===== config.mk =====
export PLATFORM = ihp-sg13g2
export DESIGN_NAME = line_raster_engine
export DESIGN_NICKNAME = d
export VERILOG_FILES = /design/src/rtl/line_pkg.sv /design/src/rtl/bresenham_step.sv /design/src/rtl/line_raster_engine.sv
export SDC_FILE = /design/constraint.sdc
export NUM_CORES = 1
export LEC_CHECK = 0
export ABC_AREA = 1
export ABC_CLOCK_PERIOD_IN_PS = 2300
export BUFFER_PORTS_ARGS = -buffer_cell sg13g2_buf_2
export CAP_MARGIN = 20
export CORE_UTILIZATION = 35
export DETAILED_ROUTE_END_ITERATION = 10
export GPL_TIMING_DRIVEN = 1
export PLACE_DENSITY = 0.62
export SYNTH_ARGS = -nofsm -noshare
export SYNTH_HDL_FRONTEND = slang
export SYNTH_SLANG_ARGS = --single-unit

===== constraint.sdc =====
create_clock -name clk -period 2.3 [get_ports clk]
set_input_delay 0.115 -clock clk [delete_from_list [all_inputs] [get_ports clk]]
set_output_delay 0.115 -clock clk [all_outputs]
set_load 0.02 [all_outputs]

===== src/rtl/line_pkg.sv =====
// Shared definitions for the line rasteriser: state encoding, internal
// arithmetic width helper and default visible-screen limits.
package line_pkg;

  typedef enum logic [1:0] {
    S_IDLE  = 2'd0,
    S_SETUP = 2'd1,
    S_DRAW  = 2'd2,
    S_DONE  = 2'd3
  } state_t;

  localparam int DEF_XMAX = 639;
  localparam int DEF_YMAX = 479;

  // Signed width wide enough for 2*err and the dx/dy sums without overflow.
  function automatic int ew_f(input int xw, input int yw);
    return ((xw > yw) ? xw : yw) + 2;
  endfunction

endpackage


===== src/rtl/bresenham_step.sv =====
// One combinational Bresenham step: err_next and cur_next from the current
// error term, deltas and step directions (sx/sy given as "step negative" flags).
module bresenham_step #(
  parameter int EW = 12
) (
  input  logic signed [EW-1:0] i_err,
  input  logic signed [EW-1:0] i_dx,
  input  logic signed [EW-1:0] i_dy,
  input  logic signed [EW-1:0] i_cur_x,
  input  logic signed [EW-1:0] i_cur_y,
  input  logic                 i_sx_neg,
  input  logic                 i_sy_neg,
  output logic signed [EW-1:0] o_err_next,
  output logic signed [EW-1:0] o_cur_x_next,
  output logic signed [EW-1:0] o_cur_y_next
);

  localparam logic signed [EW-1:0] ONE  = EW'(1);
  localparam logic signed [EW-1:0] ZERO = EW'(0);

  logic signed [EW-1:0] w_e2;
  logic                 w_step_x;
  logic                 w_step_y;

  // Both decisions use the same e2, so the error update is one combined sum.
  always_comb begin
    w_e2         = i_err <<< 1;
    w_step_x     = (w_e2 >= i_dy);
    w_step_y     = (w_e2 <= i_dx);
    o_err_next   = i_err + (w_step_x ? i_dy : ZERO) + (w_step_y ? i_dx : ZERO);
    o_cur_x_next = i_cur_x;
    o_cur_y_next = i_cur_y;
    if (w_step_x) begin
      o_cur_x_next = i_sx_neg ? (i_cur_x - ONE) : (i_cur_x + ONE);
    end else begin
      o_cur_x_next = i_cur_x;
    end
    if (w_step_y) begin
      o_cur_y_next = i_sy_neg ? (i_cur_y - ONE) : (i_cur_y + ONE);
    end else begin
      o_cur_y_next = i_cur_y;
    end
  end

endmodule


===== src/rtl/line_raster_engine.sv =====
// Bresenham line rasteriser: one command in, one pixel per cycle out on a
// stallable stream. Define LINE_CLIP_EN to suppress pixels beyond XMAX/YMAX.
module line_raster_engine
  import line_pkg::*;
#(
  parameter int XW   = 10,
  parameter int YW   = 9,
  parameter int CW   = 3,
  parameter int XMAX = DEF_XMAX,
  parameter int YMAX = DEF_YMAX
) (
  input  logic          clk,
  input  logic          resetn,
  input  logic          cmd_valid,
  output logic          cmd_ready,
  input  logic [XW-1:0] cmd_x0,
  input  logic [XW-1:0] cmd_x1,
  input  logic [YW-1:0] cmd_y0,
  input  logic [YW-1:0] cmd_y1,
  input  logic [CW-1:0] cmd_colour,
  input  logic          abort,
  output logic          pix_valid,
  input  logic          pix_ready,
  output logic [XW-1:0] pix_x,
  output logic [YW-1:0] pix_y,
  output logic [CW-1:0] pix_colour,
  output logic          busy,
  output logic          done
);

  localparam int EW = ew_f(XW, YW);
`ifdef LINE_CLIP_EN
  localparam logic CLIP = 1'b1;
`else
  localparam logic CLIP = 1'b0;
`endif
  localparam logic signed [EW-1:0] XMAX_E = EW'(XMAX);
  localparam logic signed [EW-1:0] YMAX_E = EW'(YMAX);

  state_t               r_state, w_state_next;
  logic signed [EW-1:0] r_x0, r_y0, r_x1, r_y1;
  logic signed [EW-1:0] r_dx, r_dy, r_err, r_cx, r_cy;
  logic                 r_sx_neg, r_sy_neg;
  logic [CW-1:0]        r_colour;
  logic                 r_pix_valid, r_cmd_ready, r_busy, r_done;

  logic signed [EW-1:0] w_err_next, w_cx_next, w_cy_next, w_dx, w_dy;
  logic                 w_accept, w_at_end, w_adv, w_step_en;
  logic                 w_vis_start, w_vis_next, w_pv_next;

  bresenham_step #(.EW(EW)) u_step (
    .i_err        (r_err),
    .i_dx         (r_dx),
    .i_dy         (r_dy),
    .i_cur_x      (r_cx),
    .i_cur_y      (r_cy),
    .i_sx_neg     (r_sx_neg),
    .i_sy_neg     (r_sy_neg),
    .o_err_next   (w_err_next),
    .o_cur_x_next (w_cx_next),
    .o_cur_y_next (w_cy_next)
  );

  assign w_accept    = r_cmd_ready && cmd_valid;
  assign w_dx        = (r_x1 >= r_x0) ? (r_x1 - r_x0) : (r_x0 - r_x1);
  assign w_dy        = (r_y1 >= r_y0) ? (r_y0 - r_y1) : (r_y1 - r_y0);
  assign w_at_end    = (r_cx == r_x1) && (r_cy == r_y1);
  // An invisible (clipped) pixel never waits for pix_ready.
  assign w_adv       = !r_pix_valid || pix_ready;
  assign w_step_en   = (r_state == S_DRAW) && !abort && w_adv && !w_at_end;
  assign w_vis_start = !CLIP || ((r_x0 <= XMAX_E) && (r_y0 <= YMAX_E));
  assign w_vis_next  = !CLIP || ((w_cx_next <= XMAX_E) && (w_cy_next <= YMAX_E));

  // Next-state and next pix_valid decision.
  always_comb begin
    w_state_next = r_state;
    w_pv_next    = 1'b0;
    case (r_state)
      S_IDLE: begin
        if (w_accept) w_state_next = S_SETUP;
        else          w_state_next = S_IDLE;
      end
      S_SETUP: begin
        if (abort) begin
          w_state_next = S_IDLE;
        end else begin
          w_state_next = S_DRAW;
          w_pv_next    = w_vis_start;
        end
      end
      S_DRAW: begin
        if (abort) begin
          w_state_next = S_IDLE;
        end else if (!w_adv) begin
          w_pv_next = r_pix_valid;
        end else if (w_at_end) begin
          w_state_next = S_DONE;
        end else begin
          w_pv_next = w_vis_next;
        end
      end
      S_DONE:  w_state_next = S_IDLE;
      default: w_state_next = S_IDLE;
    endcase
  end

  // State, datapath and registered outputs.
  always_ff @(posedge clk) begin
    if (!resetn) begin
      r_state     <= S_IDLE;
      r_cmd_ready <= 1'b1;
      r_busy      <= 1'b0;
      r_done      <= 1'b0;
      r_pix_valid <= 1'b0;
      r_x0        <= '0;
      r_y0        <= '0;
      r_x1        <= '0;
      r_y1        <= '0;
      r_dx        <= '0;
      r_dy        <= '0;
      r_err       <= '0;
      r_cx        <= '0;
      r_cy        <= '0;
      r_sx_neg    <= 1'b0;
      r_sy_neg    <= 1'b0;
      r_colour    <= '0;
    end else begin
      r_state     <= w_state_next;
      r_cmd_ready <= (w_state_next == S_IDLE);
      r_busy      <= (w_state_next != S_IDLE);
      r_done      <= (w_state_next == S_DONE);
      r_pix_valid <= w_pv_next;
      if (w_accept) begin
        r_x0     <= $signed({{(EW-XW){1'b0}}, cmd_x0});
        r_y0     <= $signed({{(EW-YW){1'b0}}, cmd_y0});
        r_x1     <= $signed({{(EW-XW){1'b0}}, cmd_x1});
        r_y1     <= $signed({{(EW-YW){1'b0}}, cmd_y1});
        r_colour <= cmd_colour;
      end
      if (r_state == S_SETUP) begin
        r_dx     <= w_dx;
        r_dy     <= w_dy;
        r_err    <= w_dx + w_dy;
        r_sx_neg <= !(r_x1 > r_x0);
        r_sy_neg <= !(r_y1 > r_y0);
        r_cx     <= r_x0;
        r_cy     <= r_y0;
      end
      if (w_step_en) begin
        r_err <= w_err_next;
        r_cx  <= w_cx_next;
        r_cy  <= w_cy_next;
      end
    end
  end

  assign cmd_ready  = r_cmd_ready;
  assign pix_valid  = r_pix_valid;
  assign pix_x      = r_cx[XW-1:0];
  assign pix_y      = r_cy[YW-1:0];
  assign pix_colour = r_colour;
  assign busy       = r_busy;
  assign done       = r_done;

endmodule


==> run metrics, run 1 <==
Antenna Diode Count=0; CP Data Arrival Time=approximately 2.8 ns; setup ws final=-0.292 ns; overall routed net length=between 30000 and 40000 µm; synth unique cells=38; DIE WIDTH=239 µm; DR WL/cell=21.0 µm; drt initial violations=about 450; cells after synthesis=1166; P_sw=about 2.1 mW; Tapcells=0; compound-gate portion of the synthesized area=between 20 and 25%; initial antenna violation count=0; Top cell by count, worst path=buf_1; Detail Route Metal4 WL=around 1800 µm; post-synthesis sequential area ratio=about a third; worst vdd ir=roughly 8.6 mV; post-synthesis average cell area=between 10 and 15 µm²; hpwl dp=about 28000 µm; port bufs=just over 70; sw frac=between 30% and 40%; power share of the combinational group=a little over a third; Sequential Power Share=40.0%; maxcap violations=0; minimum clock period after layout=roughly 2.6 ns; total power=around 7 mW; Clock Sink Count=around 100; CP Capture Type=flop; Leak=1440 nW; Final Hold Vio Count=0; Die Ht=between 200 and 250 µm; final setup fails=8; clock buffer count from CTS=17; DRC=0; Clock Path Buffers=2; fillers=roughly 2.6k; commonest non-fill, non-tap cell in the layout=buf_1; Critical Path RT=between 2 and 2.5 ns; first-pass GRT wire length=between 50000 and 60000 µm; GPL Wtd Cong=~0.52; Clock Power Share=23.4%; Core Region=around 41000 µm²; io pins=72; DP Worst Slack=-0.154 ns; Yosys Warn Count=1; pin count of the biggest net entering global routing=17; via count of the routed design=about 8.9k; FP Rows=53; Tcrit/Tclk final=113%; sequential cell area=approximately 5100 µm²; critical path peak fanout=6; CP Class=flop to flop; Skew-Pair Late Insertion Delay=just over 0.3 ns; TritonCTS clock tree=built; final core utilization=approximately 47%; status=finished with violations; Initial Util=a little over a third; number of global-route vias before repair=about 8.8k; DRT antenna net count=0; PD cells=between 300 and 400 nW/µm²; Final Slew Violations=0; Congestion Overflow GR=0; Slew Limit Headroom=between 80% and 90%; vias per inst=about 5.3; register bit count reported by yosys=104; Critical Path Slowest Stage Cell=dfrbpq_2; internal power=just under 5 mW; fmax=slightly below 0.4 GHz; post-synthesis simple-gate area fraction=23.9%; Metal3 WL=~14000 µm; Hold Crit Class=input port to flop; post-route setup TNS=-1.50 ns; Worst Setup Start Kind=flop; slowest stage delay, CP=roughly 0.2 ns; largest family of logic cells by synthesized area=simple AND/OR/NAND/NOR gates; Area growth, synth to finish=32.1%; area of the multi-input gates=roughly 8000 µm²; Reg clk slew, reported paths=roughly 0.030 ns; drt pass-1 iters=4; Final Skew=between 0.01 and 0.015 ns; CP top delay family=simple AND/OR/NAND/NOR gates; gr usage total=about 8.1%; RSZ-0062 raised after global routing=yes; share of cells above drive strength 1=~16%; post-synthesis xor/xnor area fraction=a little over 7%; failing checks=fanout limit, setup timing; DR top layer=Metal5; layout net count=~1.7k; crit path buf inv count=10; mux contribution to synthesized area=less than 1%; Metal2 wire length=roughly 19000 µm; Worst-Margin Slew=0.365 ns; CTS root buffer=buf_8; Die Area=around 57000 µm²; Post-Syn Area=~15000 µm²; H-tree depth=4; commonest cells after routing, fill and taps aside=343 x buf_1, 149 x o21ai_1, 147 x a21oi_1; max-fanout violation count=1
through the flow:
step	std cells	hold WS (ns)	area, µm²
after floorplan	1269	0.256	15400
after global placement	1528	0.276	17300
after detailed placement	1528	0.279	17300
after CTS	1668	0.00368	19200
after global routing	1671	0.00360	19300
final	1671	0.0297	19300
power by group through the flow:
stage	clock network, mW	registers [mW]	logic (mW)
3_3_place_gp	0	2.78	2.10
4_1_cts	1.64	2.77	2.48
2_1_floorplan	0	2.74	1.50
3_5_place_dp	0	2.78	2.14
5_1_grt	1.72	2.79	2.83
6_report	1.62	2.77	2.54
worst min-delay path, stage by stage:
cell,delay (ns)
buf_2,0.06
o21ai_1,0.10
a21oi_1,0.03
cell families (layout without fill, tap and decap cells):
kind of cell           count (synthesis)  in the layout
AO/OA/AOI/OAI                        347            347
other                                  1            104
buffers and inverters                234            636
multiplexers                           1              1
XOR/XNOR                              73             73
AND/OR/NAND/NOR                      406            406
flip-flops                           104            104
routing by layer:
layer   track usage (%)  vias to the layer above
Metal1                -                     4789
Metal2             20.6                     3896
Metal3             12.4                      224
Metal4            0.465                        2
Metal5                0                        -
sequential cells by signal, summed over array words and instances (netlist names):
signal and count:
r_state 2, r_dy 10, r_sy_neg 1, r_err 11, cmd_ready 1, r_dx 10
r_sx_neg 1, pix_valid 1, r_x0 10, done 1, r_y1 9, pix_colour 3
r_cy 12, busy 1, r_y0 9, r_cx 12, r_x1 10
area by class of cell:
| cell class | instances | share of cell area [%] |
|---|---|---|
| Timing Repair Buffer | 455 | 19.2 |
| Inverter | 156 | 4.86 |
| Multi-Input combinational cell | 827 | 41.3 |
| Sequential cell | 104 | 26.6 |
| Clock inverter | 8 | 0.226 |
| Tie cell | 104 | 3.91 |
| Clock buffer | 17 | 3.88 |
synth_stat cells (all sizes together):
library cell	number	area share, %
xnor2	39	3.9
a21o	5	0.43
nor2b	18	1.1
o21ai	149	9.3
buf	78	5.0
nand3b	3	0.26
a21oi	159	10
nand4	6	0.45
nor4	7	0.52
nand2b	25	1.6
nor2	106	5.8
nand2	177	10
mux2	1	0.12
a221oi	9	0.89
nor3	7	0.43
or2	5	0.32
a22oi	25	1.9
and3	1	0.087
or4	1	0.099
and2	5	0.32
xor2	34	3.4
inv	156	6.3
tiehi	1	0.050
dfrbpq	104	35
nand3	45	2.8
worst paths after layout:
kind / start / endpoint / slack [ns] / cells after the start
worst max-delay path: r_x0[2] / r_err[2] / -0.29 / 25
worst min-delay path: cmd_x0[7] / r_x0[7] / 0.03 / 3
worst max register to register: r_x0[2] / r_err[2] / -0.29 / 25
worst min register to register: pix_colour[1] / pix_colour[1] / 0.29 / 2
repair_timing:
item                                   CTS  global route
hold buffers                            17             0
endpoints found under the hold margin   17             0
setup endpoints to repair                4            20
cloned                                   0             0
setup buffers                          100            35
pin swaps                               24            50
gates resized for setup                 28            39
(Power assumes the default switching activity.)
==> run 2: changes to the inputs <==
--- a/config.mk
+++ b/config.mk
@@ -14,4 +14,5 @@
 export GPL_TIMING_DRIVEN = 1
 export PLACE_DENSITY = 0.62
+export RECOVER_POWER = 50
 export SYNTH_ARGS = -nofsm -noshare
 export SYNTH_HDL_FRONTEND = slang
==> constraint.sdc (replaced) <==
create_clock -name clk -period 2.3 [get_ports clk]
set_input_delay 0 -clock clk [delete_from_list [all_inputs] [get_ports clk]]
set_output_delay 0 -clock clk [all_outputs]
set_load 0.02 [all_outputs]
==> run metrics, run 2 (same netlist as run 1, synthesis figures left out) <==
port bufs=just over 70; Top cell by count, worst path=nand2_2; Worst Setup Start Kind=flop; Clock Path Buffers=2; DRT antenna net count=0; Metal2 wire length=19300 µm; GPL Wtd Cong=between 0.5 and 0.6; CP top delay family=simple AND/OR/NAND/NOR gates; DRC=0; Final Slew Violations=0; max-fanout violation count=1; gr usage total=8.36%; Critical Path RT=about 2.5 ns; Initial Util=35.7%; drt initial violations=436; failing checks=fanout limit, setup timing; share of cells above drive strength 1=between 10% and 20%; final setup fails=5; maxcap violations=0; PD cells=approximately 350 nW/µm²; H-tree depth=4; DR WL/cell=slightly above 20 µm; slowest stage delay, CP=~0.19 ns; Area growth, synth to finish=35.0%; Reg clk slew, reported paths=approximately 0.03 ns; commonest non-fill, non-tap cell in the layout=buf_1; crit path buf inv count=3; DIE WIDTH=~240 µm; Hold Crit Class=input port to flop; Tcrit/Tclk final=111%; Antenna Diode Count=0; layout net count=1740; area of the multi-input gates=7960 µm²; initial antenna violation count=0; CP Class=flop to flop; Die Ht=239 µm; FP Rows=53; Congestion Overflow GR=0; Critical Path Slowest Stage Cell=dfrbpq_2; first-pass GRT wire length=about 56000 µm; minimum clock period after layout=between 2 and 3 ns; Die Area=about 57000 µm²; drt pass-1 iters=4; fmax=0.391 GHz; fillers=about 2.5k; Detail Route Metal4 WL=about 1700 µm; Skew-Pair Late Insertion Delay=0.31 ns; area post-placement=17300 µm²; RSZ-0062 raised after global routing=yes; vias per inst=between 5 and 6; sequential cell area=5130 µm²; setup ws final=-0.256 ns; critical path peak fanout=6; Slew Limit Headroom=a little under nine tenths; Core Region=between 40000 and 50000 µm²; Metal3 WL=between 10000 and 15000 µm; setup slack, reg-to-reg=-0.26 ns; worst vdd ir=about 7.6 mV; CTS root buffer=buf_8; io pins=72; pin count of the biggest net entering global routing=17; Final Hold Vio Count=0; final core utilization=between 40% and 50%; Final Cell Area=roughly 20000 µm²; Worst-Margin Slew=about 0.36 ns; Clock Sink Count=around 100; CP Data Arrival Time=about 2.7 ns; Final Skew=roughly 0.0077 ns; status=finished with violations; TritonCTS clock tree=built; CP Capture Type=flop; commonest cells after routing, fill and taps aside=378 x buf_1, 149 x o21ai_1, 149 x a21oi_1; overall routed net length=35200 µm; clock buffer count from CTS=17; Tapcells=0; via count of the routed design=between 8k and 9k; top flop regs=r_cx (12), r_cy (12), r_err (11); hpwl dp=~27000 µm; number of global-route vias before repair=8948; Leak=around 1400 nW
## run 2: cell type report
class	instances	area share (%)
clock buffer	17	3.80
clock inverter	8	0.221
inverter	156	4.77
multi-input combinational	827	40.4
sequential	104	26.0
tie	104	3.83
timing repair buffer	484	21.0
## run 2: metrics by stage
step	worst slack, ns	power (mW)	TNS [ns]	hold WS (ns)	cells
after floorplan	0.00420	4.24	0	0.141	1269
after global placement	-0.115	4.90	-0.241	0.210	1526
after detailed placement	-0.157	4.95	-0.543	0.211	1526
after global routing	-0.465	7.30	-2.21	0.0148	1700
final	-0.256	6.90	-1.01	0.0409	1700
after CTS	-0.122	6.81	-0.397	0.0123	1692
## run 2: power breakdown
group	internal (mW)	switching (mW)
clock	1.05	0.552
combinational	1.12	1.40
sequential	2.66	0.112
total	4.83	2.06
## run 2: worst paths after layout
kind                                     from             to  depth (start not counted)
worst max-delay path                  r_x0[1]       r_err[9]                         27
worst min-delay path                cmd_valid        r_y1[1]                          3
worst max register to register        r_x0[1]       r_err[9]                         27
worst min register to register  pix_colour[1]  pix_colour[1]                          2
## run 2: worst register-to-register path, delay by kind of cell (launching register included)
family	cells	stage delay (ns)
simple gates	16	1.22
compound gates	6	0.54
buf+inv	3	0.17
xor+xnor	2	0.33
flops	1	0.19
## run 2: routing by layer
layer   GRT usage, %  vias to the layer above  part of all wire (%)
Metal5             0                        -                  0.11
Metal4         0.442                        4                   4.9
Metal3          12.3                      201                    40
Metal2          21.7                     3921                    55
Metal1             -                     4858                     -
## run 2: timing repair
item                                    CTS  global route
setup buffers                            97            19
hold endpoints to repair                 48             0
pin swaps                                24            44
hold buffers                             44             0
endpoints found under the setup margin    4            19
gates resized for setup                  29            31
==> run 3: changes to the inputs <==
Settings changed: CORE_MARGIN set to 24, GPL_TIMING_DRIVEN 1 to unset.
==> run metrics, run 3 (same netlist as run 1, synthesis figures left out) <==
Clock Path Buffers=2; final setup fails=10; Reg clk slew, reported paths=0.03 ns; pin count of the biggest net entering global routing=17; io pins=a little over 70; CTS root buffer=buf_8; Congestion Overflow GR=0; gr usage total=7.19%; Die Area=approximately 64000 µm²; Slew Limit Headroom=~90%; DRT antenna net count=0; via count of the routed design=8901; number of global-route vias before repair=8761; setup ws final=-0.400 ns; Final Slew Violations=0; R2R cell count=29; hpwl dp=~27000 µm; status=finished with violations; worst vdd ir=~10 mV; Initial Util=a little over a third; Worst Setup Start Kind=flop; Worst-Margin Slew=0.299 ns; max-fanout violation count=1; H-tree depth=4; Final Skew=around 0.012 ns; Top cell by count, worst path=buf_1; CP Class=flop to flop; drt pass-1 iters=5; TritonCTS clock tree=built; minimum clock period after layout=2.70 ns; share of cells above drive strength 1=13.3%; commonest cells after routing, fill and taps aside=351 x buf_1, 151 x a21oi_1, 149 x o21ai_1; sequential cell area=slightly above 5000 µm²; Tcrit/Tclk final=117%; Worst Hold Launch=pix_ready; clock buffer count from CTS=17; DR WL/cell=20.6 µm; FP Rows=53; post-route setup TNS=-2.60 ns; Min-Delay Path Depth=5; setup slack, reg-to-reg=-0.40 ns; maxcap violations=0; DIE WIDTH=approximately 250 µm; Final Hold Vio Count=0; fmax=0.370 GHz; Leak=1440 nW; CP Capture Type=flop; crit path buf inv count=15; Final Cell Area=between 15000 and 20000 µm²; CP Data Arrival Time=~2.9 ns; top flop regs=r_cx (12), r_cy (12), r_err (11); Reg-to-Reg End=r_err[1]; Skew-Pair Late Insertion Delay=roughly 0.31 ns; Critical Path RT=between 2 and 2.5 ns; overall routed net length=about 35000 µm; Antenna Diode Count=0; first-pass GRT wire length=approximately 54000 µm; Crit Reg-Reg Startpoint=r_x1[2]; initial antenna violation count=0; Die Ht=252 µm; vias per inst=roughly 5.3; fillers=approximately 2.5k; PD cells=roughly 350 nW/µm²; Clock Sink Count=between 100 and 150; DRC=0; port bufs=71; drt initial violations=about 520; CP top delay family=buffers and inverters; Core Region=between 40000 and 50000 µm²; Critical Path Slowest Stage Cell=xor2_1; critical path peak fanout=7; commonest non-fill, non-tap cell in the layout=buf_1; failing checks=fanout limit, setup timing; Worst Hold End=done; GPL Wtd Cong=0.505; area of the multi-input gates=just under 8000 µm²; area post-placement=about 17000 µm²; slowest stage delay, CP=approximately 0.22 ns; Tapcells=0; Hold Crit Class=input port to flop; RSZ-0062 raised after global routing=yes; final core utilization=between 40% and 50%; layout net count=about 1.7k; Area growth, synth to finish=33.4%
## run 3: cell types whose count changed in the layout (fill, tap and decap cells not counted), moves of 2 or more
cell	delta
buf_2	+8
nand2_2	-4
buf_1	-27
a21oi_1	+2
inv_2	-4
inv_1	+4
dfrbpq_1	+5
a21oi_2	-2
nand2_1	+4
dfrbpq_2	-5
## run 3: stage by stage
| stage | setup slack [ns] | std cells | hold slack, ns | power (mW) |
|---|---|---|---|---|
| floorplan | 0.00420 | 1269 | 0.141 | 4.24 |
| global placement | -0.187 | 1523 | 0.207 | 4.89 |
| detailed placement | -0.219 | 1523 | 0.208 | 4.92 |
| CTS | -0.127 | 1670 | 0.00882 | 6.82 |
| global route | -0.588 | 1679 | 0.0190 | 7.27 |
| finish | -0.400 | 1679 | 0.0199 | 6.87 |
## run 3: metal layers
layer	up-vias	routed length [µm]	global-route usage [%]
Metal1	4786	-	-
Metal2	3846	18000	18.1
Metal3	265	14400	10.9
Metal4	4	2180	0.543
Metal5	-	9	0
## run 3: final cells by class
| class | instances | share of cell area [%] |
|---|---|---|
| clock buffer | 17 | 3.85 |
| timing repair buffer | 463 | 20.3 |
| multi-input combinational | 827 | 40.7 |
| tie | 104 | 3.87 |
| inverter | 156 | 4.79 |
| clock inverter | 8 | 0.224 |
| sequential | 104 | 26.3 |
## run 3: worst register-to-register path, delay by kind of cell (launching register included)
family	cells	stage delay (ns)
flip-flops	1	0.20
buffers and inverters	15	0.96
XOR/XNOR	2	0.32
AND/OR/NAND/NOR	8	0.60
AO/OA/AOI/OAI	4	0.47
## run 3: power by group
part / internal (mW) / switching [mW]
Combinational: 1.11 / 1.39
Clock: 1.05 / 0.560
Sequential: 2.65 / 0.106
Total: 4.82 / 2.06
## run 3: worst max-delay path by stage
stage	slack, ns	cells after the start	startpoint	endpoint
final	-0.40	29	r_x1[2]	r_err[1]
after global routing	-0.59	29	r_x0[1]	r_err[1]
after CTS	-0.13	35	r_err[1]	r_err[9]
after detailed placement	-0.22	34	r_err[1]	r_err[10]
after global placement	-0.19	33	r_err[1]	r_err[9]
after floorplan	0.004	37	r_err[1]	r_err[10]
## run 3: timing repair
| item | 4_1_cts | 5_1_grt |
|---|---|---|
| hold buffers | 44 | 0 |
| gates resized for setup | 29 | 17 |
| setup buffers | 80 | 24 |
| pin swaps | 21 | 26 |
| hold endpoints to repair | 50 | 0 |
| setup endpoints to repair | 5 | 17 |
